===== src/rtl/pio_bank.sv =====
// Memory-mapped parallel I/O bank: debounced inputs with edge capture and a
// maskable level irq, plus an output register with atomic set/clear.

module pio_debounce #(
  parameter int DEBOUNCE_CYCLES = 1000
) (
  input  logic i_clk,
  input  logic i_rst,
  input  logic i_raw,
  output logic o_stable,
  output logic o_rise,
  output logic o_fall
);
  localparam int CW = $clog2(DEBOUNCE_CYCLES + 1);
  localparam logic [CW-1:0] LAST = CW'(DEBOUNCE_CYCLES - 1);

  logic          r_s1, r_s2, r_stable;
  logic [CW-1:0] r_cnt;
  logic          w_upd;

  // Accept on the cycle the count would reach DEBOUNCE_CYCLES
  assign w_upd = (r_s2 != r_stable) && (r_cnt == LAST);

  always_ff @(posedge i_clk or posedge i_rst) begin
    if (i_rst) begin
      r_s1     <= 1'b0;
      r_s2     <= 1'b0;
      r_stable <= 1'b0;
      r_cnt    <= '0;
    end else begin
      r_s1 <= i_raw;
      r_s2 <= r_s1;
      if (r_s2 == r_stable) begin
        r_cnt <= '0;
      end else if (w_upd) begin
        r_stable <= r_s2;
        r_cnt    <= '0;
      end else begin
        r_cnt <= r_cnt + 1'b1;
      end
    end
  end

  assign o_stable = r_stable;
  assign o_rise   = w_upd & r_s2;
  assign o_fall   = w_upd & ~r_s2;
endmodule

module pio_bank #(
  parameter int IN_WIDTH        = 4,
  parameter int OUT_WIDTH       = 8,
  parameter int DEBOUNCE_CYCLES = 1000
) (
  input  logic                 clk_clk,
  input  logic                 reset_reset,
  input  logic [2:0]           address,
  input  logic                 read,
  input  logic                 write,
  input  logic [31:0]          writedata,
  output logic [31:0]          readdata,
  output logic                 irq,
  input  logic [IN_WIDTH-1:0]  pio_in,
  output logic [OUT_WIDTH-1:0] pio_out
);
  localparam logic [5:0] IW6 = 6'(IN_WIDTH);
  localparam logic [5:0] OW6 = 6'(OUT_WIDTH);

  logic [IN_WIDTH-1:0]  w_stable, w_rise, w_fall, w_evt, w_clr;
  logic [OUT_WIDTH-1:0] r_data_out;
  logic [IN_WIDTH-1:0]  r_mask, r_cap, r_sel;
  logic [31:0]          r_readdata, w_rdata;
  logic                 w_unused;

  pio_debounce #(.DEBOUNCE_CYCLES(DEBOUNCE_CYCLES)) u_db [IN_WIDTH-1:0] (
    .i_clk    (clk_clk),
    .i_rst    (reset_reset),
    .i_raw    (pio_in),
    .o_stable (w_stable),
    .o_rise   (w_rise),
    .o_fall   (w_fall)
  );

  // EDGE_SEL bit = 0 selects rising, 1 selects falling, per channel
  assign w_evt = (w_rise & ~r_sel) | (w_fall & r_sel);
  assign w_clr = (write && address == 3'd3) ? writedata[IN_WIDTH-1:0] : '0;

  always_comb begin
    w_rdata = '0;
    case (address)
      3'd0: w_rdata = 32'(w_stable);
      3'd1: w_rdata = 32'(r_data_out);
      3'd2: w_rdata = 32'(r_mask);
      3'd3: w_rdata = 32'(r_cap);
      3'd4: w_rdata = 32'(r_sel);
      3'd7: w_rdata = {16'd0, 2'd0, OW6, 2'd0, IW6};
      default: w_rdata = '0;
    endcase
  end

  always_ff @(posedge clk_clk or posedge reset_reset) begin
    if (reset_reset) begin
      r_data_out <= '0;
      r_mask     <= '0;
      r_cap      <= '0;
      r_sel      <= '0;
      r_readdata <= '0;
    end else begin
      if (read) r_readdata <= w_rdata;
      // Capture event wins over a same-cycle W1C on that bit
      r_cap <= (r_cap & ~w_clr) | w_evt;
      if (write) begin
        case (address)
          3'd1: r_data_out <= writedata[OUT_WIDTH-1:0];
          3'd2: r_mask     <= writedata[IN_WIDTH-1:0];
          3'd4: r_sel      <= writedata[IN_WIDTH-1:0];
          3'd5: r_data_out <= r_data_out | writedata[OUT_WIDTH-1:0];
          3'd6: r_data_out <= r_data_out & ~writedata[OUT_WIDTH-1:0];
          default: ;
        endcase
      end
    end
  end

  assign w_unused = &{1'b0, writedata};
  assign readdata = r_readdata;
  assign pio_out  = r_data_out;
  assign irq      = |(r_cap & r_mask);
endmodule


===== config.mk =====
export PLATFORM = ihp-sg13g2
export DESIGN_NAME = pio_bank
export DESIGN_NICKNAME = d
export VERILOG_FILES = /design/src/rtl/pio_bank.sv
export SDC_FILE = /design/constraint.sdc
export NUM_CORES = 1
export LEC_CHECK = 0
export BUFFER_PORTS_ARGS = -buffer_cell sg13g2_buf_2
export CORE_MARGIN = 22
export CORE_UTILIZATION = 35
export CTS_BUF_LIST = sg13g2_buf_8
export DETAILED_ROUTE_END_ITERATION = 16
export GPL_TIMING_DRIVEN = 0
export PLACE_DENSITY = 0.54
export SYNTH_ARGS = -nofsm -noshare
export SYNTH_HDL_FRONTEND = slang
export SYNTH_SLANG_ARGS = --single-unit

===== constraint.sdc =====
create_clock -name clk_clk -period 2.2 [get_ports clk_clk]
set_input_delay 0.11 -clock clk_clk [delete_from_list [all_inputs] [get_ports clk_clk]]
set_output_delay 0.11 -clock clk_clk [all_outputs]
set_load 0.01 [all_outputs]

# Yosys cells after proc, flatten, opt, wreduce, memory -nomap -nowiden
# Cells that the tools add are included.
# totals
romBits,0
input_bits,43
latchBits,0
wordCells,97
ram_bits,0
memories,0
reg_bits,104
output_inout_bits,41
# op_classes
eq_ne,19
muxes,11
div_mod_pow,0
n_mul,0
n_shift,0
order_cmp,0
n_bitwise,27
add_sub_neg,4
reduce_logical,15
# ops
op,count
$mux W10,8
$pmux W12 S6,1
$add A10 B1 Y10 const B,4
$eq A10 B10 Y1 const B,4
$pmux W8 S3,1
$and A4 B4 Y4,4
$reduce_and A2 Y1,7
$eq A3 B3 Y1 const B,4
$and A1 B1 Y1,8
$and A8 B8 Y8,1
$not A1 Y1,8
$not A4 Y4,2
$not A8 Y8,1
$or A4 B4 Y4,2
$or A8 B8 Y8,1
$eq A3 B2 Y1 const B,2
$logic_and A1 B1 Y1,5
$eq A1 B1 Y1,4
$mux W4,1
$ne A1 B1 Y1,4
$reduce_or A4 Y1,1
$eq A3 B1 Y1 const B,1
$logic_not A3 Y1,1
$reduce_bool A3 Y1,1

# Longest topological paths before layout
# Gate-level depths: netlist of run 1.
# depth
ltp_word,6
depth_mapped,6
ltp_nobuf,4

# Cells and area by module
# From an unflattened synthesis of run 1, not the netlist that was laid out.
# unflattened
cells_unflattened,476
area_unflattened_um2,7888.7
# modules_own_cells
module,instances,area_each_um2,cells_per_inst,seq_area_each_um2
pio_debounce,4,1217.5,70,636.9
pio_bank,1,3018.9,196,1420.7

# Least setup slack after synthesis of run 1
# No wires, ideal clock.
# synth_path
path_type,flip-flop to flip-flop
start,register u_db[3].r_cnt[0]
end,register u_db[3].r_stable
required_ns,2.077
arrival_ns,0.928
setup_slack_ns,1.149
setup_time_ns,0.123
path_buffers,0
path_stages_with_launch,4
synth_period_minus_slack_ns,1.051
cell_sequence,dfrbpq_1 > nand4_1 > nor4_2 > mux2_2
# synth_between
elab_chain_len,3
# synth_lines
item,line,source
from (decl),18,logic [CW-1:0] r_cnt;
from (signal assigned),39,r_cnt <= r_cnt + 1'b1;
$eq A10 B10 Y1,22,assign w_upd = (r_s2 != r_stable) && (r_cnt == LAST);
$logic_and A1 B1 Y1,22,
$reduce_and A2 Y1 (no source line),n/a,
to (signal assigned),36,r_stable <= r_s2;
to (decl),17,"logic r_s1, r_s2, r_stable;"
# No other way between the ends.
# A chain may end at the register's enable or synchronous reset.

# Worst setup path after layout of run 1
# layout_path
start,input address[0]
end,register r_sel[0]
# layout_between
elab_chain_len,2
# layout_lines
item,line,source
from (decl),56,"input logic [2:0] address,"
$eq A3 B3 Y1,112,case (address)
$reduce_and A2 Y1 (no source line),n/a,
to (signal assigned),115,3'd4: r_sel <= writedata[IN_WIDTH-1:0];
to (decl),70,"logic [IN_WIDTH-1:0] r_mask, r_cap, r_sel;"
# No other way between the ends.

==> results of run 1 <==
[logic make-up (layout without fill, tap and decap cells)]
kind of cell    count (synthesis)  count (layout)
simple gates                  147             147
compound gates                 87              87
flops                          81              81
buf+inv                        73             163
xor+xnor                       28              28
mux                            13              13
other cells                     1              23
[repair_timing]
action,in CTS,in global routing
setup endpoints to repair,0,0
endpoints found under the hold margin,4,0
hold buffers,4,0
resized for setup,0,0
[cell usage in the layout (no fill, tap or decap), drive strengths merged, types with 8 or more instances in the layout]
cell type / Yosys / final
mux2: 13 / 13
xnor2: 17 / 17
dfrbpq: 81 / 81
inv: 40 / 55
a221oi: 12 / 12
a22oi: 12 / 12
xor2: 11 / 11
tielo: 1 / 23
a21oi: 27 / 27
buf: 33 / 104
o21ai: 36 / 36
nor2b: 15 / 15
nor2: 39 / 39
nand4: 8 / 8
nand2: 24 / 24
nand3: 15 / 15
nor3: 9 / 9
or2: 8 / 8
[critical path: cells and delay by family]
family | cells | cell delay (ns)
buffers and inverters | 5 | 0.62
AND/OR/NAND/NOR | 2 | 0.40
multiplexers | 1 | 0.23
[flip-flops by register name, summed over array words and instances, names as in the netlist]
signal,flops
pio_out,8
r_cap,4
r_mask,4
r_sel,4
readdata,9
u_db.o_stable,4
u_db.r_cnt,40
u_db.r_s1,4
u_db.r_s2,4
[layer usage]
| layer | routed length (um) | global-route usage (%) |
|---|---|---|
| Metal3 | 6380 | 8.99 |
| Metal2 | 6820 | 12.6 |
| Metal4 | 136 | 0 |
| Metal5 | 0 | 0 |
[area by class of cell]
type	instances	area share, %
plain buffers	33	2.96
multi-input cells	275	33.7
repair buffers	58	6.14
clock inverters	15	0.966
tie cells	23	1.98
flip-flops and latches	81	47.0
inverters	40	2.58
clock buffers	17	4.75
[stage by stage]
stage / power [mW] / instance area, um2 / utilization (%) / setup WS, ns / hold WS [ns]
2_1_floorplan: 2.26 / 7450 / - / 0.478 / 0.142
3_3_place_gp: 2.33 / 7760 / 38.5 / -0.227 / 0.185
3_5_place_dp: 2.34 / 7900 / 39.2 / 0.686 / 0.184
4_1_cts: 3.34 / 8450 / 42.0 / 0.933 / 0.0401
5_1_grt: 3.43 / 8450 / 42.0 / 0.784 / 0.0175
6_report: 3.31 / 8450 / 42.0 / 0.949 / 0.0566
[path summary, 6_finish.rpt]
kind / endpoint
worst min-delay path: pio_out[6]$_DFFE_PP0P_
worst min register to register: u_db[3].r_s2$_DFF_PP0_
min in group asynchronous: readdata[6]$_DFFE_PP0P_
max in group asynchronous: pio_out[3]$_DFFE_PP0P_
worst max register to register: u_db[3].o_stable$_DFFE_PP0P_
worst max-delay path: r_sel[0]$_DFFE_PP0P_
[Yosys cell counts, drive strengths merged]
cell    count
mux2       13
nand3      15
or4         1
or3         4
nand3b      3
or2         8
and4        1
nand2b      5
o21ai      36
and2        3
buf        33
and3        6
a221oi     12
nor2       39
xor2       11
nor3        9
nor2b      15
nand2      24
inv        40
xnor2      17
a22oi      12
a21oi      27
nand4       8
tielo       1
dfrbpq     81
nor4        6
[power groups by stage]
| stage | Combinational, mW | Sequential [mW] | Clock [mW] |
|---|---|---|---|
| 3_3_place_gp | 0.184 | 2.15 | 0 |
| 6_report | 0.200 | 2.12 | 0.984 |
| 5_1_grt | 0.224 | 2.13 | 1.07 |
| 4_1_cts | 0.201 | 2.12 | 1.02 |
| 2_1_floorplan | 0.125 | 2.14 | 0 |
| 3_5_place_dp | 0.195 | 2.14 | 0 |
==> summary.md, run 1 <==
| Metric | Value |
|---|---|
| Final Wtd Congestion | `0.523` |
| Via count | `3,174` |
| Setup-failing EPs final | `0` |
| Post-route DRC | `0` |
| Layout Cells excl Fill | `542` |
| CTS H-tree depth | `4` |
| Worst-Skew Late Latency | `0.23 ns` |
| CP Launch Type | `input pin` |
| Vias/cell | `5.86` |
| Syn Area/Cell | `16.9 um2` |
| CTS tree | `built` |
| Lkg Pwr | `764 nW` |
| Worst Skew | `0.00423 ns` |
| Post-CTS setup repair buffer count | `0` |
| Period minus WS final | `1.25 ns` |
| P_int | `2.75 mW` |
| Number of detailed-route iterations in the first pass | `4` |
| Worst R2R Path Depth | `3` |
| Slew @ Worst Pin | `0.419 ns` |
| FF/Latch Area | `0.00397 mm2` |
| Max-fanout violation count | `1` |
| Chip height | `188 um` |
| Worst setup EP type | `flop` |
| Fmax | `0.799 GHz` |
| Std cell rows | `37` |
| Ant. Diodes | `0` |
| CP dominant cell by count | `buf_1` |
| Total track usage | `5.30%` |
| Clock tree buffer depth | `2` |
| Total global routing overflow | `0` |
| Crit-path slowest cell | `nor2_1` |
| IO Pins | `84` |
| Area grow syn2layout | `15.9%` |
| Worst min-delay path category | `input pin to flop` |
| Layout fillers | `1,255` |
| Failing checks | `max-fanout violations` |
| Switch Pwr | `0.555 mW` |
| Peak per-stage delay on the critical path | `0.31 ns` |
| Cts bufs inserted | `17` |
| Sequential cell area fraction in the yosys report | `54.4%` |
| Initial antenna violation count | `0` |
| Mapped Area | `0.00729 mm2` |
| Largest family of logic cells by synthesized area | `simple AND/OR/NAND/NOR gates` |
| #FFs+latches synth | `81` |
| Fraction of layout cells with a size suffix above 1 | `10.9%` |
| Setup TNS | `0 ns` |
| Synth warn | `1` |
| Share of the synthesized area in the top cell type | `54.4%` |
| VDD IR max | `5.59 mV` |
| Reg power frac | `64.2%` |
| Distinct cells, synth | `32` |
| Synth top area cells | `dfrbpq_1 54%, o21ai_1 4.5%, nor2_1 3.9%` |
| Worst-path fanout max | `8` |
| Max-slew violations | `0` |
| I/O Buffers | `34` |
| Post-synthesis xor/xnor area fraction | `5.58%` |
| Footprint of the multi-input gates | `0.00284 mm2` |
| Core area | `0.0201 mm2` |
| Total count of hold-check failures in the final report | `0` |
| Critical path type | `input pin to flop` |
| Die area | `0.0355 mm2` |
| Power Density | `391 mW/mm2` |
| Max transition margin | `83.3%` |
| Mapped Cells | `430` |
| Sw frac | `16.8%` |
| Compound-Gate Fraction of Synth Area | `12.0%` |
| Clock Root Buffer | `buf_8` |
| Status | `complete, but fails checks` |
| Antenna-violating nets left | `0` |
| Fin crit share | `56.9%` |
| Final wirelength | `13.3 mm` |
| Register-to-register setup slack | `0.96 ns` |
| Final #Nets | `572` |
| Inst Count DP | `506` |
| HPWL Detailed | `9.95 mm` |
| Clk network pwr share | `29.8%` |
| Chip Width | `188 um` |
| Comb pwr share | `6.0%` |
| Hold wc startpoint | `writedata[6]` |
| Vias in the first global route | `3,316` |
| Max-Cap Viols | `0` |
| Initial Util | `36.2%` |
| Worst setup path start | `address[0]` |
| Req. time, crit path | `2.31 ns` |
| Top cell type by total area after synthesis | `dfrbpq_1` |
| Post-DR wirelength/cell | `24.6 um` |
| Reg-to-reg critical path startpoint | `u_db[3].r_cnt[0]$_DFF_PP0_` |
| CP arrival | `1.36 ns` |
| RSZ-0062 raised after global routing | `no` |
| Crit path cell chain | `buf_4 > buf_1 > inv_1 > nand3_1 > buf_2 > buf_1 > nor2_1 > mux2_1` |
| Initial DRC count | `144` |
| TAP cells | `0` |
| CTS sink cnt | `81` |
| Pin count of the biggest net entering global routing | `17` |
| Simple-Gate Fraction of Synth Area | `18.2%` |
| Hold path cells | `3` |
| Clk slew on worst S/H paths | `0.03 ns` |
| Multiplexer share of the synthesized area | `3.26%` |
| First-pass GRT wire length | `21.2 mm` |
No activity file was read; power rests on OpenSTA's default activity.
==> run 2, diff against run 1 <==
clock period = 1.2 ns   (was 2.2 ns; I/O delays follow)
==> run 2 against run 1 <==
Compared with the run above:
- the flow still finishes with violations (max-fanout violations)
- highest routed layer unchanged
- clock skew down 0.00095 ns
- critical path depth down 4
- sequential power up 83%
- wire length up 1.0%
- non-clock buffer count up 15
- critical endpoint is now u_db[1].r_cnt[9]$_DFF_PP0_
- power up 84%
- sequential share of layout area down 0.96 points
- worst setup slack worse by 0.84 ns
- largest power group unchanged
- combinational power up 89%
- hold slack worse by 0.039 ns
==> summary.md, run 2 (synthesized netlist as in run 1, its figures left out) <==
| Metric | Value |
|---|---|
| Initial DRC count | `185 (+28%)` |
| Max transition margin | `86.4% (+3.1 points)` |
| Worst setup EP type | `flop` |
| Most common cell after layout, fill and taps aside | `dfrbpq_1` |
| Failing checks | `max-fanout violations` |
| CTS tree | `built` |
| Total global routing overflow | `0 (unchanged)` |
| Layout fillers | `1,233 (-1.8%)` |
| Number of detailed-route iterations in the first pass | `4 (unchanged)` |
| Inst Count DP | `506 (unchanged)` |
| Req. time, crit path | `1.28 ns (-1.03 ns)` |
| Total count of hold-check failures in the final report | `0 (unchanged)` |
| Slew @ Worst Pin | `0.340 ns (-0.0786 ns)` |
| Std cell rows | `37 (unchanged)` |
| Pin count of the biggest net entering global routing | `17 (unchanged)` |
| CTS sink cnt | `81 (unchanged)` |
| Setup-failing EPs final | `0 (unchanged)` |
| Clk slew on worst S/H paths | `0.03 ns (about the same)` |
| Worst-path fanout max | `6 (-2)` |
| Vias in the first global route | `3,276 (-1.2%)` |
| Final design utilization | `42.8% (+0.87 points)` |
| Period minus WS final | `1.09 ns` |
| Initial antenna violation count | `0 (unchanged)` |
| Layout Cells excl Fill | `557 (+2.8%)` |
| Lkg Pwr | `757 nW (-0.99%)` |
| Placed Area | `0.00790 mm2 (about the same)` |
| Vias/cell | `5.75 (-1.8%)` |
| Metal2 layer usage reported by global route | `13.0% (+0.40 points)` |
| TAP cells | `0 (unchanged)` |
| HPWL Detailed | `9.93 mm (-0.25%)` |
| Max-slew violations | `0 (unchanged)` |
| Chip height | `188 um (unchanged)` |
| Via count | `3,203 (+0.91%)` |
| Die area | `0.0355 mm2 (unchanged)` |
| Ant. Diodes | `0 (unchanged)` |
| Worst min-delay path category | `input pin to flop` |
| Max FFs per register | `40 (unchanged)` |
| CP arrival | `1.17 ns (-0.19 ns)` |
| Clock tree buffer depth | `2 (unchanged)` |
| Max-fanout violation count | `1 (unchanged)` |
| Worst Skew | `0.00328 ns (-0.000951 ns)` |
| CTS H-tree depth | `4 (unchanged)` |
| Initial Util | `36.2% (unchanged)` |
| Fin crit share | `90.6%` |
| Post-route DRC | `0 (unchanged)` |
| Antenna-violating nets left | `0 (unchanged)` |
| IO Pins | `84 (unchanged)` |
| Final #Nets | `587 (+2.6%)` |
| Final Wtd Congestion | `0.525 (+0.38%)` |
| Post-DR wirelength/cell | `24.2 um (-1.7%)` |
| Total track usage | `5.31% (+0.0082 points)` |
| First-pass GRT wire length | `21.5 mm (+1.4%)` |
| Fraction of layout cells with a size suffix above 1 | `11.7% (+0.78 points)` |
| GRT busiest layer | `Metal2` |
| Cts bufs inserted | `17 (unchanged)` |
| I/O Buffers | `34 (unchanged)` |
| CP Launch Type | `flop` |
| RSZ-0062 raised after global routing | `no` |
| GR Util Metal3 | `8.71% (-0.28 points)` |
| Chip Width | `188 um (unchanged)` |
| Area grow syn2layout | `18.3%` |
| Clock Root Buffer | `buf_8` |
| Status | `complete, but fails checks` |
| Final Cell Area | `0.00863 mm2 (+2.1%)` |
| Fmax | `0.919 GHz` |
| Worst-Skew Late Latency | `0.23 ns (about the same)` |
| Max-Cap Viols | `0 (unchanged)` |
| Power Density | `706 mW/mm2 (+80%)` |
| Most frequent cells in the layout | `81 x dfrbpq_1, 57 x buf_1, 54 x inv_1, 39 x buf_2, 38 x nor2_1` |
| Critical path type | `flop to flop` |
| Metal4 Usage GRT | `0% (unchanged)` |
| Final wirelength | `13.5 mm (+1.0%)` |
| Core area | `0.0201 mm2 (unchanged)` |
| Largest register by flop count | `u_db.r_cnt` |
| VDD IR max | `14.5 mV (+160%)` |
## run 2: worst paths after layout
| kind | from | end | slack [ns] | cells after the start |
|---|---|---|---|---|
| hold reg to reg | u_db[1].r_s1$_DFF_PP0_ | u_db[1].r_s2$_DFF_PP0_ | 0.19 | 0 |
| min in group asynchronous | reset_reset | readdata[7]$_DFFE_PP0P_ | 0.31 | 4 |
| max in group asynchronous | reset_reset | pio_out[3]$_DFFE_PP0P_ | 0.46 | 5 |
| setup / recovery | u_db[1].r_cnt[0]$_DFF_PP0_ | u_db[1].r_cnt[9]$_DFF_PP0_ | 0.11 | 4 |
| hold / removal | writedata[0] | pio_out[0]$_DFFE_PP0P_ | 0.02 | 3 |
| setup reg to reg | u_db[1].r_cnt[0]$_DFF_PP0_ | u_db[1].r_cnt[9]$_DFF_PP0_ | 0.11 | 4 |
## run 2: what timing repair did
| action | 4_1_cts | 5_1_grt |
|---|---|---|
| gates cloned | 0 | 0 |
| hold buffers | 7 | 2 |
| pin swaps | 1 | 2 |
| setup buffers | 4 | 6 |
| setup endpoints to repair | 10 | 9 |
| resized for setup | 2 | 0 |
| hold endpoints to repair | 7 | 2 |
## run 2: through the flow
step	total power, mW	setup WS [ns]	hold slack [ns]	setup TNS, ns
2_1_floorplan	4.14	0.149	0.0922	0
3_3_place_gp	4.26	-0.190	0.152	-13.88
3_5_place_dp	4.28	-0.264	0.151	-1.16
4_1_cts	6.12	0.0642	0.00116	0
5_1_grt	6.29	0.00905	0.00150	0
6_report	6.09	0.112	0.0176	0
## run 2: where the power goes
part,internal (mW),switching (mW)
clock,1.07,0.750
sequential,3.81,0.0764
combinational,0.172,0.206
total,5.05,1.03
## run 2: worst max-delay path, stage by stage, from the launching register on
cell      delay [ns]
dfrbpq_1        0.23
and3_1          0.13
buf_2           0.10
nand4_1         0.26
a221oi_1        0.21
## run 2: final cells by class
| class | instances | area, um2 | area share (%) |
|---|---|---|---|
| flip-flops and latches | 81 | 3970 | 46.0 |
| repair buffers | 73 | 679 | 7.87 |
| plain buffers | 33 | 250 | 2.90 |
| inverters | 40 | 220 | 2.55 |
| clock inverters | 15 | 81.6 | 0.947 |
| tie cells | 23 | 167 | 1.94 |
| clock buffers | 17 | 401 | 4.65 |
| multi-input cells | 275 | 2860 | 33.2 |
## run 2: per-layer routing
layer	wire length, um	share of wire, %
Metal2	6940	52
Metal3	6420	48
Metal4	110	0.82
Metal5	0	0
==> run 3, diff against run 2 <==
RECOVER_POWER = 50   (was unset)
==> run 3 against run 2 <==
Compared with the run above:
- clock power about the same
- highest routed layer unchanged
- utilization down 0.21 points
- global-route usage unchanged
- wire length up 0.20%
- count of clock-buffer cells in the layout unchanged
- critical endpoint is now r_sel[1]$_DFFE_PP0P_
- final cell count unchanged
- power about the same
- the flow still finishes with violations (max-fanout violations)
- largest cell class unchanged
- worst setup slack worse by 0.047 ns
- combinational power down 2%
==> summary.md, run 3 (synthesized netlist as in run 1, its figures left out) <==
| Metric | Value |
|---|---|
| Initial Util | `36.2% (unchanged)` |
| Worst min-delay path category | `input pin to flop` |
| Slew @ Worst Pin | `0.339 ns (-0.000539 ns)` |
| CTS tree | `built` |
| Largest register by flop count | `u_db.r_cnt` |
| Fin crit share | `94.6% (+3.9 points)` |
| CP bufs+invs | `5 (+4)` |
| Footprint of the multi-input gates | `0.00286 mm2 (unchanged)` |
| IO Pins | `84 (unchanged)` |
| Worst-path fanout max | `8 (+2)` |
| Most common cell after layout, fill and taps aside | `dfrbpq_1` |
| Post-DR wirelength/cell | `24.2 um (+0.20%)` |
| Max FFs per register | `40 (unchanged)` |
| Vias/cell | `5.77 (+0.41%)` |
| Failing checks | `max-fanout violations` |
| I/O Buffers | `34 (unchanged)` |
| Core area | `0.0201 mm2 (unchanged)` |
| Final design utilization | `42.6% (-0.21 points)` |
| Std cell rows | `37 (unchanged)` |
| Total count of hold-check failures in the final report | `0 (unchanged)` |
| Total track usage | `5.31% (unchanged)` |
| Worst R2R Path Depth | `4 (unchanged)` |
| Cts bufs inserted | `17 (unchanged)` |
| Worst setup EP type | `flop` |
| RSZ-0062 raised after global routing | `no` |
| Post-route DRC | `0 (unchanged)` |
| Final Wtd Congestion | `0.525 (unchanged)` |
| GRT busiest layer | `Metal2` |
| Max-fanout violation count | `1 (unchanged)` |
| Die area | `0.0355 mm2 (unchanged)` |
| Clk slew on worst S/H paths | `0.03 ns (about the same)` |
| Max-slew violations | `0 (unchanged)` |
| Via count | `3,216 (+0.41%)` |
| Area grow syn2layout | `17.8%` |
| FF/Latch Area | `0.00397 mm2 (unchanged)` |
| Initial antenna violation count | `0 (unchanged)` |
| CP dominant cell by count | `buf_1` |
| Lkg Pwr | `757 nW (about the same)` |
| CP Depth | `8 (+4)` |
| Req. time, crit path | `1.31 ns (+0.03 ns)` |
| Number of detailed-route iterations in the first pass | `4 (unchanged)` |
| Total global routing overflow | `0 (unchanged)` |
| Vias in the first global route | `3,276 (unchanged)` |
| Pin count of the biggest net entering global routing | `17 (unchanged)` |
| Critical path type | `input pin to flop` |
| Placed Area | `0.00790 mm2 (unchanged)` |
| Ant. Diodes | `0 (unchanged)` |
| Antenna-violating nets left | `0 (unchanged)` |
| Status | `complete, but fails checks` |
| Most frequent cells in the layout | `81 x dfrbpq_1, 76 x buf_1, 55 x inv_1, 38 x nor2_1, 36 x o21ai_1` |
| Fmax | `0.881 GHz (-4.2%)` |
| Metal4 Usage GRT | `0% (unchanged)` |
| Final Cell Area | `0.00858 mm2 (-0.48%)` |
| Max-Cap Viols | `0 (unchanged)` |
| Crit path cell chain | `buf_1 > buf_1 > inv_1 > nand3_1 > buf_2 > buf_1 > nor2_2 > mux2_1` |
| Chip height | `188 um (unchanged)` |
| Hold path cells | `3 (unchanged)` |
| Layout fillers | `1,243 (+0.81%)` |
| CP Launch Type | `input pin` |
| CTS sink cnt | `81 (unchanged)` |
| Clock Root Buffer | `buf_8` |
| Final wirelength | `13.5 mm (+0.20%)` |
| Metal2 layer usage reported by global route | `13.0% (unchanged)` |
| Chip Width | `188 um (unchanged)` |
| Worst slack, placed | `-0.264 ns (unchanged)` |
| Max transition margin | `86.5% (about the same)` |
| CP arrival | `1.25 ns (+0.08 ns)` |
| Worst-Skew Late Latency | `0.23 ns (about the same)` |
| Setup-failing EPs final | `0 (unchanged)` |
| Clock tree buffer depth | `2 (unchanged)` |
| Crit-path slowest cell | `nor2_2` |
| Initial DRC count | `171 (-7.6%)` |
| Worst Skew | `0.00271 ns (-0.000562 ns)` |
| CP top delay family | `buffers and inverters` |
| Worst hold margin | `0.0174 ns (-0.000232 ns)` |
| GR Util Metal3 | `8.71% (unchanged)` |
| VDD IR max | `14.6 mV (+0.59%)` |
| First-pass GRT wire length | `21.5 mm (unchanged)` |
| PnR worst setup slack | `0.0651 ns (-0.0472 ns)` |
| Fraction of layout cells with a size suffix above 1 | `8.08% (-3.6 points)` |
| TAP cells | `0 (unchanged)` |
| Power Density | `709 mW/mm2 (+0.40%)` |
| Final #Nets | `587 (unchanged)` |
| Period minus WS final | `1.13 ns (+0.0472 ns)` |
| Peak per-stage delay on the critical path | `0.21 ns (-0.05 ns)` |
| CTS H-tree depth | `4 (unchanged)` |
| HPWL Detailed | `9.93 mm (unchanged)` |
[run 3: cell count changes in the layout (fill, tap and decap cells not counted)]
cell	delta
buf_1	+19
buf_2	-18
buf_4	-1
inv_1	+1
inv_2	-1
[run 3: routing by layer]
metal,vias to the layer above,wire (um)
Metal1,1738,-
Metal2,1441,7000
Metal3,37,6390
Metal4,0,111
Metal5,-,0
[run 3: report_power, final]
part,total [mW],switching (mW),internal [mW]
sequential,3.89,0.0757,3.81
clock,1.82,0.753,1.07
combinational,0.371,0.206,0.165
total,6.08,1.03,5.05
[run 3: final timing paths]
| path | start | endpoint | slack [ns] |
|---|---|---|---|
| worst min-delay path | writedata[0] | pio_out[0]$_DFFE_PP0P_ | 0.02 |
| worst max register to register | u_db[1].r_cnt[0]$_DFF_PP0_ | u_db[1].r_cnt[9]$_DFF_PP0_ | 0.12 |
| worst min register to register | u_db[1].r_s1$_DFF_PP0_ | u_db[1].r_s2$_DFF_PP0_ | 0.19 |
| worst max-delay path | address[0] | r_sel[1]$_DFFE_PP0P_ | 0.07 |
| min in group asynchronous | reset_reset | readdata[7]$_DFFE_PP0P_ | 0.31 |
| max in group asynchronous | reset_reset | pio_out[3]$_DFFE_PP0P_ | 0.46 |
[run 3: final cells by class]
type                       count  share of cell area [%]
buffer                        33                    2.83
clock inverter                15                   0.951
inverter                      40                    2.54
timing repair buffer          73                    7.52
clock buffer                  17                    4.67
multi-input combinational    275                    33.3
sequential                    81                    46.2
tie                           23                    1.94
[run 3: tightest hold or removal path, cell delays in order]
cell      delay (ns)
buf_2           0.07
a21oi_1         0.05
a221oi_1        0.03
[run 3: stage by stage]
| stage | power (mW) | TNS, ns | instances |
|---|---|---|---|
| global placement | 4.26 | -13.88 | 486 |
| floorplan | 4.14 | 0 | 452 |
| global route | 6.28 | 0 | 557 |
| finish | 6.08 | 0 | 557 |
| detailed placement | 4.28 | -1.16 | 506 |
| CTS | 6.12 | 0 | 549 |
[run 3: what timing repair did]
action	in CTS	in global routing
hold endpoints to repair	7	2
gates resized for setup	2	0
setup endpoints to repair	10	9
setup buffers	4	6
hold buffers	7	2
pin swaps	1	2
cloned	0	0
